`config.mk`:
```
export PLATFORM = ihp-sg13g2
export DESIGN_NAME = shift_seq_ctrl
export DESIGN_NICKNAME = d
export VERILOG_FILES = /design/src/rtl/shift_ctrl_pkg.sv /design/src/rtl/shift_seq_ctrl.sv
export SDC_FILE = /design/constraint.sdc
export NUM_CORES = 1
export LEC_CHECK = 0
export BUFFER_PORTS_ARGS = -buffer_cell sg13g2_buf_1
export CAP_MARGIN = 20
export CORE_MARGIN = 18
export CORE_UTILIZATION = 35
export DETAILED_ROUTE_END_ITERATION = 6
export PLACE_DENSITY_LB_ADDON = 0.2
export SLEW_MARGIN = 5
export SYNTH_ARGS = -nofsm -noshare
export SYNTH_HDL_FRONTEND = slang
export SYNTH_SLANG_ARGS = --single-unit
```
`constraint.sdc`:
```
create_clock -name clk -period 2.2 [get_ports clk]
set_input_delay 0.22 -clock clk [delete_from_list [all_inputs] [get_ports clk]]
set_output_delay 0.22 -clock clk [all_outputs]
set_load 0.02 [all_outputs]
```
`src/rtl/shift_ctrl_pkg.sv`:
```
// shift_ctrl_pkg: op codes, shift-register select codes and FSM states for shift_seq_ctrl
package shift_ctrl_pkg;
  typedef enum logic [2:0] {
    OP_NOP   = 3'b000,
    OP_LOAD  = 3'b001,
    OP_SHR   = 3'b010,
    OP_SHL   = 3'b011,
    OP_ROTR  = 3'b100,
    OP_ROTL  = 3'b101,
    OP_CLEAR = 3'b110,
    OP_RSVD  = 3'b111
  } op_t;
  localparam logic [1:0] SEL_HOLD = 2'b00;
  localparam logic [1:0] SEL_SHR  = 2'b01;
  localparam logic [1:0] SEL_SHL  = 2'b10;
  localparam logic [1:0] SEL_LOAD = 2'b11;
  typedef enum logic [1:0] {S_IDLE, S_LOAD, S_SHIFT, S_DONE} state_t;
  function automatic logic is_shift(op_t o);
    return o inside {OP_SHR, OP_SHL, OP_ROTR, OP_ROTL};
  endfunction
  function automatic logic is_right(op_t o);
    return o == OP_SHR || o == OP_ROTR;
  endfunction
endpackage

```
`src/rtl/shift_seq_ctrl.sv`:
```
// shift_seq_ctrl: sequences load/clear/shift/rotate commands onto a universal shift register
// Ports:
//   clk, rst (async, active-low)
//   cmd_valid/cmd_ready/cmd_op/cmd_cnt/cmd_data : command handshake from host
//   sin                                         : serial fill bit for SHR/SHL
//   usr_sel/usr_par/usr_il/usr_ir               : drive pins of the shift register
//   usr_q                                       : shift register contents
//   sout/sout_valid                             : bit leaving the register each shift cycle
//   busy/done/result                            : status and final contents
module shift_seq_ctrl
  import shift_ctrl_pkg::*;
#(
  parameter int WIDTH = 4,
  parameter int CNT_W = 3
) (
  input  logic             clk,
  input  logic             rst,
  input  logic             cmd_valid,
  output logic             cmd_ready,
  input  logic [2:0]       cmd_op,
  input  logic [CNT_W-1:0] cmd_cnt,
  input  logic [WIDTH-1:0] cmd_data,
  input  logic             sin,
  output logic [1:0]       usr_sel,
  output logic [WIDTH-1:0] usr_par,
  output logic             usr_il,
  output logic             usr_ir,
  input  logic [WIDTH-1:0] usr_q,
  output logic             sout,
  output logic             sout_valid,
  output logic             busy,
  output logic             done,
  output logic [WIDTH-1:0] result
);
  state_t           state;
  op_t              op;
  logic [CNT_W-1:0] rem;
  logic [WIDTH-1:0] data;
  logic             shifting, right, fill;
  always_ff @(posedge clk or negedge rst)
    if (!rst) begin
      state <= S_IDLE;
      op    <= OP_NOP;
      rem   <= '0;
      data  <= '0;
    end else
      case (state)
        S_IDLE:
          if (cmd_valid) begin
            op    <= op_t'(cmd_op);
            rem   <= cmd_cnt;
            data  <= cmd_data;
            state <= (op_t'(cmd_op) == OP_LOAD || op_t'(cmd_op) == OP_CLEAR) ? S_LOAD :
                     (is_shift(op_t'(cmd_op)) && cmd_cnt != '0) ? S_SHIFT : S_DONE;
          end
        S_LOAD: state <= S_DONE;
        S_SHIFT: begin
          rem <= rem - CNT_W'(1);
          if (rem == CNT_W'(1)) state <= S_DONE;
        end
        default: state <= S_IDLE;
      endcase
  // Rotates feed the exiting bit back in; plain shifts fill from sin.
  always_comb begin
    shifting   = state == S_SHIFT;
    right      = is_right(op);
    fill       = (op == OP_SHR || op == OP_SHL) ? sin : right ? usr_q[0] : usr_q[WIDTH-1];
    usr_sel    = shifting ? (right ? SEL_SHR : SEL_SHL) : state == S_LOAD ? SEL_LOAD : SEL_HOLD;
    usr_par    = (state == S_LOAD && op == OP_LOAD) ? data : '0;
    usr_ir     = shifting && right && fill;
    usr_il     = shifting && !right && fill;
    sout       = shifting && (right ? usr_q[0] : usr_q[WIDTH-1]);
    sout_valid = shifting;
    busy       = state != S_IDLE;
    done       = state == S_DONE;
    result     = done ? usr_q : '0;
    cmd_ready  = rst && state == S_IDLE;
  end
endmodule
```
* Word level (Yosys, flattened, before mapping)
Index checks and enable logic that the tools add are counted.
** Storage, ports and cells
- Register bits after elaboration :: 12
- Logic and storage cells :: 55
- Output and inout port bits :: 17
- Input port bits :: 18
** Cells by class
- Reduce and logical (&&, ||, !) cells :: 20
- Eq/ne operators :: 16
- Multiplexer cells :: 14
- $add $sub $neg :: 1
** Operators with widths (number)
- $eq A3 B2 Y1 const B :: 4
- $eq A3 B3 Y1 const B :: 4
- $mux W2 :: 6
- $eq A3 B1 Y1 const B :: 3
- $logic_and A1 B1 Y1 :: 8
- $mux W4 :: 2
- $pmux W2 S3 :: 1
- $pmux W3 S2 :: 1
- $reduce_and A2 Y1 :: 3
- $eq A2 B2 Y1 const B :: 2
- $reduce_bool A2 Y1 :: 2
- $reduce_bool A4 Y1 :: 1
- $logic_or A1 B1 Y1 :: 3
- $mux W1 :: 3
- $mux W3 :: 1
- $reduce_bool A3 Y1 :: 1
- $sub A3 B1 Y3 const B :: 1
- $eq A2 B1 Y1 const B :: 1
- $logic_not A2 Y1 :: 1
- $ne A2 B1 Y1 const B :: 1
- $ne A2 B2 Y1 const B :: 1
- $logic_not A1 Y1 :: 1

* Longest topological paths before layout
Gate-level depths: netlist of the first run.
- Depth after elaboration :: 7
- Gate-level depth with buffers :: 6
- Gate-level depth less buffers :: 5

* Least setup slack after synthesis of the first run
OpenSTA, ideal clock, no wires.
- Path type :: reg-to-output
- Start point :: reg state[1]
- End point :: out usr_ir
- Slack :: 1210 ps
- Arrival time :: 770 ps
- Stages on the path, launching flop included :: 6
- Buffers on the path :: 1
- Data required time :: 1980 ps
- Path through :: dfrbpq_1 > buf_2 > nand2_1 > inv_1 > nand2_1 > nor2b_1
** Between the ends
- Longest elaborated chain between the ends :: 3
** RTL lines
- start: declaration :: RTL line shift_seq_ctrl.sv:35 : state_t state;
- start signal: assignment :: RTL line shift_seq_ctrl.sv:53 : state <= (op_t'(cmd_op) == OP_LOAD || op_t'(cmd_op) == OP_CLEAR) ? S_LOAD :
- $eq A2 B2 Y1 :: RTL line shift_seq_ctrl.sv:65 : shifting = state == S_SHIFT;
- via sout_valid :: RTL line shift_seq_ctrl.sv:30 : output logic sout_valid,
- $logic_and A1 B1 Y1 (2 in a row) :: RTL line shift_seq_ctrl.sv:70 : usr_ir = shifting && right && fill;
- end: declaration :: RTL line shift_seq_ctrl.sv:27 : output logic usr_ir,
The timed path passes the listed nets, and every way through them passes these cells.

* Worst setup path after layout of the first run
- Start point :: reg state[0]
- End point :: out usr_ir
** Between the ends
- Longest elaborated chain between the ends :: 3
** RTL lines (RTL line)
- $eq A2 B2 Y1 :: shift_seq_ctrl.sv:65
- $logic_and A1 B1 Y1 (2 in a row) :: shift_seq_ctrl.sv:70
No other way between the ends.

==> results of run 1 <==
## routing by layer
metal   part of all wire  GRT usage  wire length [µm]  up-vias
Metal5                 0          0                 0        -
Metal4            0.0074          0                21        0
Metal1                 -          -                 -      378
Metal3              0.50     0.0708              1420        6
Metal2              0.49      0.102              1390      307
## report_power, final
group,internal (mW),switching [mW]
Combinational,0.188,0.242
Sequential,0.440,0.0528
Clock,0.0274,0.0452
Total,0.656,0.340
## state kept, by name, indices dropped and copies added, names as in the netlist
| name | cells |
|---|---|
| state | 2 |
| data | 4 |
| rem | 3 |
| op | 3 |
## worst paths after layout
check | startpoint | endpoint | slack, ns | cells past startpoint
worst max-delay path | state[0] | usr_ir | 0.95 | 7
worst min-delay path | cmd_data[3] | data[3] | 0.23 | 2
worst max register to register | state[1] | rem[1] | 1.23 | 6
worst min register to register | rem[2] | rem[2] | 0.31 | 2
max in group asynchronous | rst | data[2] | 1.57 | 2
min in group asynchronous | rst | op[1] | 0.33 | 1
## through the flow
step / instance area, µm² / hold WS, ns / instances / worst slack, ns
2_1_floorplan: 1360 / 0.271 / 87 / 1.21
5_1_grt: 1620 / 0.227 / 125 / 0.780
3_3_place_gp: 1590 / 0.305 / 122 / 1.19
4_1_cts: 1620 / 0.227 / 125 / 0.931
3_5_place_dp: 1590 / 0.300 / 122 / 1.15
6_report: 1620 / 0.232 / 125 / 0.947
## worst max-delay path, stage by stage (launching register included)
cell and delay, ns:
dfrbpq_1 0.20, buf_1 0.14, inv_1 0.08, nand2_1 0.12
inv_1 0.06, nand2_1 0.07, nor2b_1 0.06, buf_1 0.13
## final cells by class
| class | count | area (µm²) |
|---|---|---|
| Fill cell | 255 | 2130 |
| Inverter | 6 | 32.7 |
| Clock buffer | 3 | 27.2 |
| Multi-Input combinational cell | 66 | 695 |
| Timing Repair Buffer | 38 | 276 |
| Sequential cell | 12 | 588 |
## kinds of logic after synthesis
logic type | share of synthesized area
AND/OR/NAND/NOR | 0.256
AO/OA/AOI/OAI | 0.112
flip-flops | 0.434
multiplexers | 0.134
buffers and inverters | 0.0535
XOR/XNOR | 0.0107
## Yosys cell counts, types with 2 or more instances
master / n / area share
a21oi_1: 7 / 0.047
and2_1: 12 / 0.080
dfrbpq_1: 12 / 0.43
inv_1: 6 / 0.024
mux2_1: 10 / 0.13
nand2_1: 5 / 0.027
nand2b_1: 2 / 0.013
nor2_1: 9 / 0.048
nor2b_1: 3 / 0.020
nor3_1: 2 / 0.013
o21ai_1: 7 / 0.047
==> impl_metrics.yaml, run 1 <==
status:
  status: "completed"
final_layout:
  nets: 145
  drive_gt1_frac: 0.0480
  final_core_util: 0.432
  antennaDiodeCount: 0
  final_cell_mix: "buf_1, and2_1, dfrbpq_1"
  area_delta_synth_final_pct: 19.4
  final_common_cell: "buf_1"
power:
  power.total_mw: 0.996
  peakVddDrop_mv: 6.75
  leakagePower_nw: 136
  powerDensity_mw_per_mm2: 615
routing:
  drc_errors: 0
  routed_wirelength_mm: 2.83
  antenna_left: 0
  wl_per_cell_um: 22.7
  first_pass_iters: 4
  vias: 691
  dr.first_iter.drc_count: 51
  via_per_inst: 5.53
grt:
  antenna_found_initial: 0
  grt_pass1_wl_mm: 4.51
  gr-usage-all-layers: 0.0423
  grt_max_degree: 9
  overflow: 0
  first_global_vias: 732
sta:
  finalHoldViolations: 0
  rsz0062_at_grt: "no"
  setup_violations: 0
  worstMarginPinSlew_ns: 0.230
  maxSlewHeadroom: 0.908
  fin_skew_ns: 0.00496
  slew_viol_final: 0
  drv_fanout: 0
  setup_tns_ns: 0
  finalCriticalPeriod_ns: 1.25
  fin_crit_sh: 0.570
  clock.fmax_ghz: 0.798
critical_path:
  cp.required_ns: 1.98
  critPathKind: "reg2out"
  end_kind: "primary output"
  arrival_ns: 1.03
  start_kind: "flip-flop"
  crit_fanout: 8
die:
  tapCellCount: 0
  core-area_mm2: 0.00374
  rows: 16
  initial_core_util: 0.362
  die_h_um: 98.2
  die_area_mm2: 0.00965
  die_w_um: 98.2
  io_pins: 35
cts:
  clk_pin_slew_ns: 0.07
  cts_buffer_depth: 2
  cts-root-buf: "buf_2"
  clock_latency_ns: 0.17
  cts_buffers: 3
  cts_resized: 0
  post-cts-setup-buffer-count: 0
  clock-sinks: 12
  cts_htree_levels: 1
  cts_tree: "built"
  hold_buffers: 0
placed_design:
  gp_routability_congestion: 0.497
  port_buffers: 34
  dpl.hpwl_mm: 2.33
logic_synthesis:
  synth_warnings: 1
  syn_nets: 105
  synthCells: 87
  synthFlopType: "dfrbpq_1"
  ys_seq_elements: 12
  netlist_area_mm2: 0.00136
  syn_area_per_cell_um2: 15.6
  synth_cell_types: 23
  ys_seq_area_frac: 0.434
flow_run:
  drv_cap: 0
worst_hold_path:
  hold_path_class: "in2reg"
(Power assumes the default switching activity.)
==> run 2, diff against run 1 <==
--- a/config.mk
+++ b/config.mk
@@ -5,11 +5,12 @@
 export SDC_FILE = /design/constraint.sdc
 export NUM_CORES = 1
 export LEC_CHECK = 0
+export ABC_AREA = 1
 export BUFFER_PORTS_ARGS = -buffer_cell sg13g2_buf_1
 export CAP_MARGIN = 20
-export CORE_MARGIN = 18
-export CORE_UTILIZATION = 35
+export CORE_AREA = 18 18 81 84
 export DETAILED_ROUTE_END_ITERATION = 6
+export DIE_AREA = 0 0 99 102
 export PLACE_DENSITY_LB_ADDON = 0.2
 export SLEW_MARGIN = 5
 export SYNTH_ARGS = -nofsm -noshare
==> constraint.sdc (replaced) <==
create_clock -name clk -period 1.1 [get_ports clk]
set_input_delay 0.11 -clock clk [delete_from_list [all_inputs] [get_ports clk]]
set_output_delay 0.11 -clock clk [all_outputs]
set_load 0.02 [all_outputs]
==> impl_metrics.yaml, run 2 <==
power:
  combPwrFrac: 0.449
  pwr-share-seq: 0.483
  power_switching_mw: 0.760
  leakagePower_nw: 152
  peakVddDrop_mv: 7.90
  clock_power_share: 0.068
  powerDensity_mw_per_mm2: 1260
  sw_frac_of_total: 0.361
  p_int_mw: 1.34
routing:
  first_pass_iters: 3
  route.metal3.wl_mm: 1.36
  dr.first_iter.drc_count: 45
  vias: 703
  routed_wirelength_mm: 2.89
  antenna_left: 0
  drc_errors: 0
  wl_per_cell_um: 21.4
  wl_metal4_um: 33
  wl_metal2_mm: 1.50
  via_per_inst: 5.21
cts:
  cts-root-buf: "buf_2"
  clock-sinks: 12
  cts_buffers: 3
  cts_htree_levels: 1
  clk_pin_slew_ns: 0.07
  cts_buffer_depth: 2
  cts_tree: "built"
  clock_latency_ns: 0.17
  hold_buffers: 0
logic_synthesis:
  ys_seq_area_frac: 0.438
  synthXorXnorAreaFrac: 0.0108
  ys_seq_elements: 12
  netlist_area_mm2: 0.00134
  synth.top_cells.by_area: "dfrbpq_1, nor2b_1, mux2_1"
  synth_cell_types: 21
  synthFlopType: "dfrbpq_1"
  yosysMostFrequentCell: "dfrbpq_1"
  synth_largest_area_cell: "dfrbpq_1"
  syn_nets: 111
  synth_comb_area_leader: "simple AND/OR/NAND/NOR gates"
  synth_mux_area_frac: 0.0677
  post-synth-top-area-fraction: 0.438
  synthCells: 93
  synth-simple-area-share: 0.298
  synthTopCellsByCount: "dfrbpq_1, nor2b_1, nor2_1, o21ai_1, inv_1"
  syn_area_per_cell_um2: 14.4
  synth_compound_area_frac: 0.112
  synth_warnings: 1
final_layout:
  final_cell_mix: "buf_1, nor2b_1, nor2_1"
  final_core_util: 0.415
  reg_top3: "data x4, op x3, rem x3"
  largest_register_ff_count: 4
  final_common_cell: "buf_1"
  antennaDiodeCount: 0
  regMostFlops: "data"
  area_delta_synth_final_pct: 24.1
  fill_cells: 267
  drive_gt1_frac: 0.148
  nets: 155
sta:
  worstMarginPinSlew_ns: 0.201
  slew_viol_final: 0
  whs_ns: 0.120
  drv_fanout: 0
  fin_skew_ns: 0.00757
  maxSlewHeadroom: 0.920
  finalCriticalPeriod_ns: 0.994
  clock.fmax_ghz: 1.01
  finalHoldViolations: 0
  setup_tns_ns: 0
  fin_crit_sh: 0.903
  fin_ws_ns: 0.106
  setup_violations: 0
placed_design:
  dpl.hpwl_mm: 2.47
  dp_slack_ns: 0.206
  port_buffers: 34
  gp_routability_congestion: 0.490
critical_path:
  slowest_delay_ns: 0.21
  worst_path_dominant_cell_family: "simple AND/OR/NAND/NOR gates"
  crit_fanout: 4
  end_kind: "primary output"
  start_kind: "flip-flop"
  cp_common_cell: "nand2_2"
  worstPathBufferInverterCount: 2
  critPathKind: "reg2out"
  crit_path_cell_trace: "nor2_2 -> inv_2 -> nand2_2 -> nand2_2 -> nand3_1 -> nand2_2 -> nor2b_1 -> buf_2"
  arrival_ns: 0.88
  cp.required_ns: 0.99
  rrSetupSlack_ns: 0.19
  crit_path_top_delay_cell: "dfrbpq_2"
grt:
  antenna_found_initial: 0
  gr-usage-all-layers: 0.0426
  grt_pass1_wl_mm: 4.72
  overflow: 0
  first_global_vias: 760
  grt_max_degree: 9
die:
  die_h_um: 102
  initial_core_util: 0.334
  rows: 17
  core-area_mm2: 0.00401
  tapCellCount: 0
  die_w_um: 99
  die_area_mm2: 0.0101
  io_pins: 35
flow_run:
  drv_cap: 0
worst_hold_path:
  hold_path_class: "in2reg"
status:
  status: "completed"
## run 2: changes by cell type in the layout (fill, tap and decap cells not counted), moves of 3 or more
cell / before / now
and2_1: 12 / 0
nor2b_1: 3 / 11
mux2_1: 10 / 5
nand2_2: 1 / 5
dfrbpq_1: 12 / 9
dfrbpq_2: 0 / 3
inv_4: 0 / 3
## run 2: final timing paths
kind                             start        to  cells past startpoint
min                        cmd_data[1]   data[1]                      2
max in group asynchronous          rst    rem[1]                      2
max                              op[2]    usr_il                      8
min in group asynchronous          rst  state[1]                      1
min reg2reg                      op[0]     op[0]                      2
max reg2reg                   state[0]  state[0]                      7
## run 2: timing repair
action	CTS	global route
setup buffers	1	1
gates resized for setup	0	6
setup endpoints to repair	3	4
pin swaps	1	0
## run 2: logic make-up (layout without fill, tap and decap cells)
family / Yosys count / after routing
AND/OR/NAND/NOR: 46 / 46
AO/OA/AOI/OAI: 16 / 16
buffers and inverters: 13 / 55
flip-flops: 12 / 12
multiplexers: 5 / 5
XOR/XNOR: 1 / 1
## run 2: cell type report
type | instances | area, µm² | share of cell area
Timing Repair Buffer | 40 | 301 | 0.181
Multi-Input combinational cell | 68 | 659 | 0.396
Inverter | 12 | 83.5 | 0.0502
Sequential cell | 12 | 593 | 0.357
Clock buffer | 3 | 27.2 | 0.0164
## run 2: metal layers
metal | global-route usage | up-vias | part of all wire
Metal1 | - | 398 | -
Metal2 | 0.106 | 299 | 0.52
Metal3 | 0.0680 | 6 | 0.47
Metal4 | 0 | 0 | 0.011
Metal5 | 0 | - | 0
## run 2: worst reg2reg max path, stage delays in order (launching register included)
cell      delay [ns]
dfrbpq_1        0.25
inv_4           0.05
nand2_2         0.06
buf_1           0.15
inv_4           0.04
o21ai_1         0.05
nand2b_1        0.07
nor3_1          0.10
## run 2: through the flow
stage | cells | total power, mW | instance area (µm²)
floorplan | 93 | 1.68 | 1340
global placement | 130 | 1.93 | 1600
detailed placement | 130 | 1.95 | 1600
CTS | 134 | 2.10 | 1640
global route | 135 | 2.27 | 1660
finish | 135 | 2.10 | 1660
## run 2: power groups by stage
stage          combinational, mW  sequential (mW)  clock [mW]
6_report                   0.945             1.02       0.143
3_3_place_gp               0.919             1.01           0
5_1_grt                     1.07             1.04       0.170
4_1_cts                    0.937             1.01       0.149
2_1_floorplan              0.693            0.991           0
3_5_place_dp               0.932             1.02           0
==> run 3, diff against run 2 <==
--- a/config.mk
+++ b/config.mk
@@ -5,12 +5,12 @@
 export SDC_FILE = /design/constraint.sdc
 export NUM_CORES = 1
 export LEC_CHECK = 0
-export ABC_AREA = 1
 export BUFFER_PORTS_ARGS = -buffer_cell sg13g2_buf_1
 export CAP_MARGIN = 20
-export CORE_AREA = 18 18 81 84
+export CORE_MARGIN = 18
+export CORE_UTILIZATION = 35
+export CTS_BUF_LIST = sg13g2_buf_4 sg13g2_buf_8 sg13g2_buf_16
 export DETAILED_ROUTE_END_ITERATION = 6
-export DIE_AREA = 0 0 99 102
 export PLACE_DENSITY_LB_ADDON = 0.2
 export SLEW_MARGIN = 5
 export SYNTH_ARGS = -nofsm -noshare
==> impl_metrics.yaml, run 3 (synthesis gave the netlist of run 1 again) <==
critical_path:
  r2r-start: "state[1]"
  cp.required_ns: 0.99
  start_kind: "flip-flop"
  crit_start: "op[1]"
  arrival_ns: 0.92
  crit_fanout: 5
  end_kind: "primary output"
  critPathKind: "reg2out"
sta:
  worstMarginPinSlew_ns: 0.201
  slew_viol_final: 0
  whs_ns: 0.126
  setup_violations: 0
  fin_skew_ns: 0.00264
  maxSlewHeadroom: 0.920
  finalCriticalPeriod_ns: 1.03
  fin_crit_sh: 0.940
  drv_fanout: 0
  finalHoldViolations: 0
  clock.fmax_ghz: 0.967
  setup_tns_ns: 0
final_layout:
  nets: 149
  area_delta_synth_final_pct: 24.9
  final_cell_mix: "buf_1, and2_1, mux2_1, buf_2"
  antennaDiodeCount: 0
  drive_gt1_frac: 0.163
  final_common_cell: "buf_1"
  final_core_util: 0.452
  reg_top3: "data x4, op x3, rem x3"
  finalNonFillerCells: 129
  largest_register_ff_count: 4
  regMostFlops: "data"
  fill_cells: 240
placed_design:
  gp_routability_congestion: 0.497
  dpl.hpwl_mm: 2.31
  dp.cells: 121
  port_buffers: 34
cts:
  cts_htree_levels: 1
  cts_buffer_depth: 2
  clock_latency_ns: 0.17
  clk_pin_slew_ns: 0.04
  cts-root-buf: "buf_4"
  cts_buffers: 3
  cts_tree: "built"
  clock-sinks: 12
  hold_buffers: 0
power:
  combPwrFrac: 0.435
  leakagePower_nw: 134
  peakVddDrop_mv: 19.2
  p_int_mw: 1.42
  power.total_mw: 2.12
  power_switching_mw: 0.700
  sw_frac_of_total: 0.331
  pwr-share-seq: 0.476
  clock_power_share: 0.089
  powerDensity_mw_per_mm2: 1250
die:
  die_area_mm2: 0.00965
  die_w_um: 98.2
  io_pins: 35
  rows: 16
  initial_core_util: 0.362
  core-area_mm2: 0.00374
  tapCellCount: 0
  die_h_um: 98.2
flow_run:
  drv_cap: 0
routing:
  first_pass_iters: 4
  via_per_inst: 5.47
  drc_errors: 0
  wl_per_cell_um: 21.8
  routed_wirelength_mm: 2.81
  dr.first_iter.drc_count: 28
  antenna_left: 0
  vias: 705
worst_hold_path:
  min-delay-start: "cmd_data[0]"
  hold_path_class: "in2reg"
grt:
  gr-usage-all-layers: 0.0418
  antenna_found_initial: 0
  first_global_vias: 710
  grt_max_degree: 9
  overflow: 0
  grt_pass1_wl_mm: 4.38
status:
  status: "completed"
[run 3: final cells by class]
| type | instances | area (µm²) | share of cell area |
|---|---|---|---|
| timing repair buffer | 42 | 323 | 0.191 |
| clock buffer | 3 | 43.5 | 0.0257 |
| sequential | 12 | 595 | 0.352 |
| multi-input combinational | 66 | 699 | 0.413 |
| inverter | 6 | 32.7 | 0.0193 |
[run 3: per-layer routing]
| metal | vias to the layer above | routed length (µm) | track usage |
|---|---|---|---|
| Metal1 | 385 | - | - |
| Metal2 | 310 | 1390 | 0.102 |
| Metal3 | 10 | 1370 | 0.0692 |
| Metal4 | 0 | 47 | 0 |
| Metal5 | - | 0 | 0 |
[run 3: path summary, 6_finish.rpt]
kind	depth (start not counted)	end	slack, ns
min in group asynchronous	1	op[0]	0.21
worst max-delay path	5	usr_il	0.07
worst max register to register	5	data[2]	0.15
worst min-delay path	2	data[0]	0.13
worst min register to register	2	rem[2]	0.30
max in group asynchronous	2	data[2]	0.68
[run 3: power groups by stage]
stage	Sequential [mW]	Clock [mW]	Combinational, mW
after floorplan	0.978	0	0.678
after global placement	1.02	0	0.843
after detailed placement	1.02	0	0.845
after CTS	1.01	0.196	0.878
after global routing	1.02	0.217	1.02
final	1.01	0.189	0.920
[run 3: worst max-delay path, stage by stage (launching register included)]
cell	delay, ns
dfrbpq_2	0.21
nor2_1	0.07
mux2_1	0.17
mux2_1	0.13
and2_1	0.08
buf_2	0.09
[run 3: through the flow]
| stage | worst slack (ns) | cell area (µm²) |
|---|---|---|
| after CTS | 0.00922 | 1660 |
| after global placement | 0.175 | 1590 |
| after detailed placement | 0.160 | 1590 |
| after global routing | -0.00376 | 1690 |
| after floorplan | 0.220 | 1360 |
| final | 0.0664 | 1690 |
[run 3: what timing repair did]
item                       4_1_cts  5_1_grt
gates resized for setup          6        6
setup endpoints to repair        4        8
setup buffers                    2        3
pin swaps                        3        2
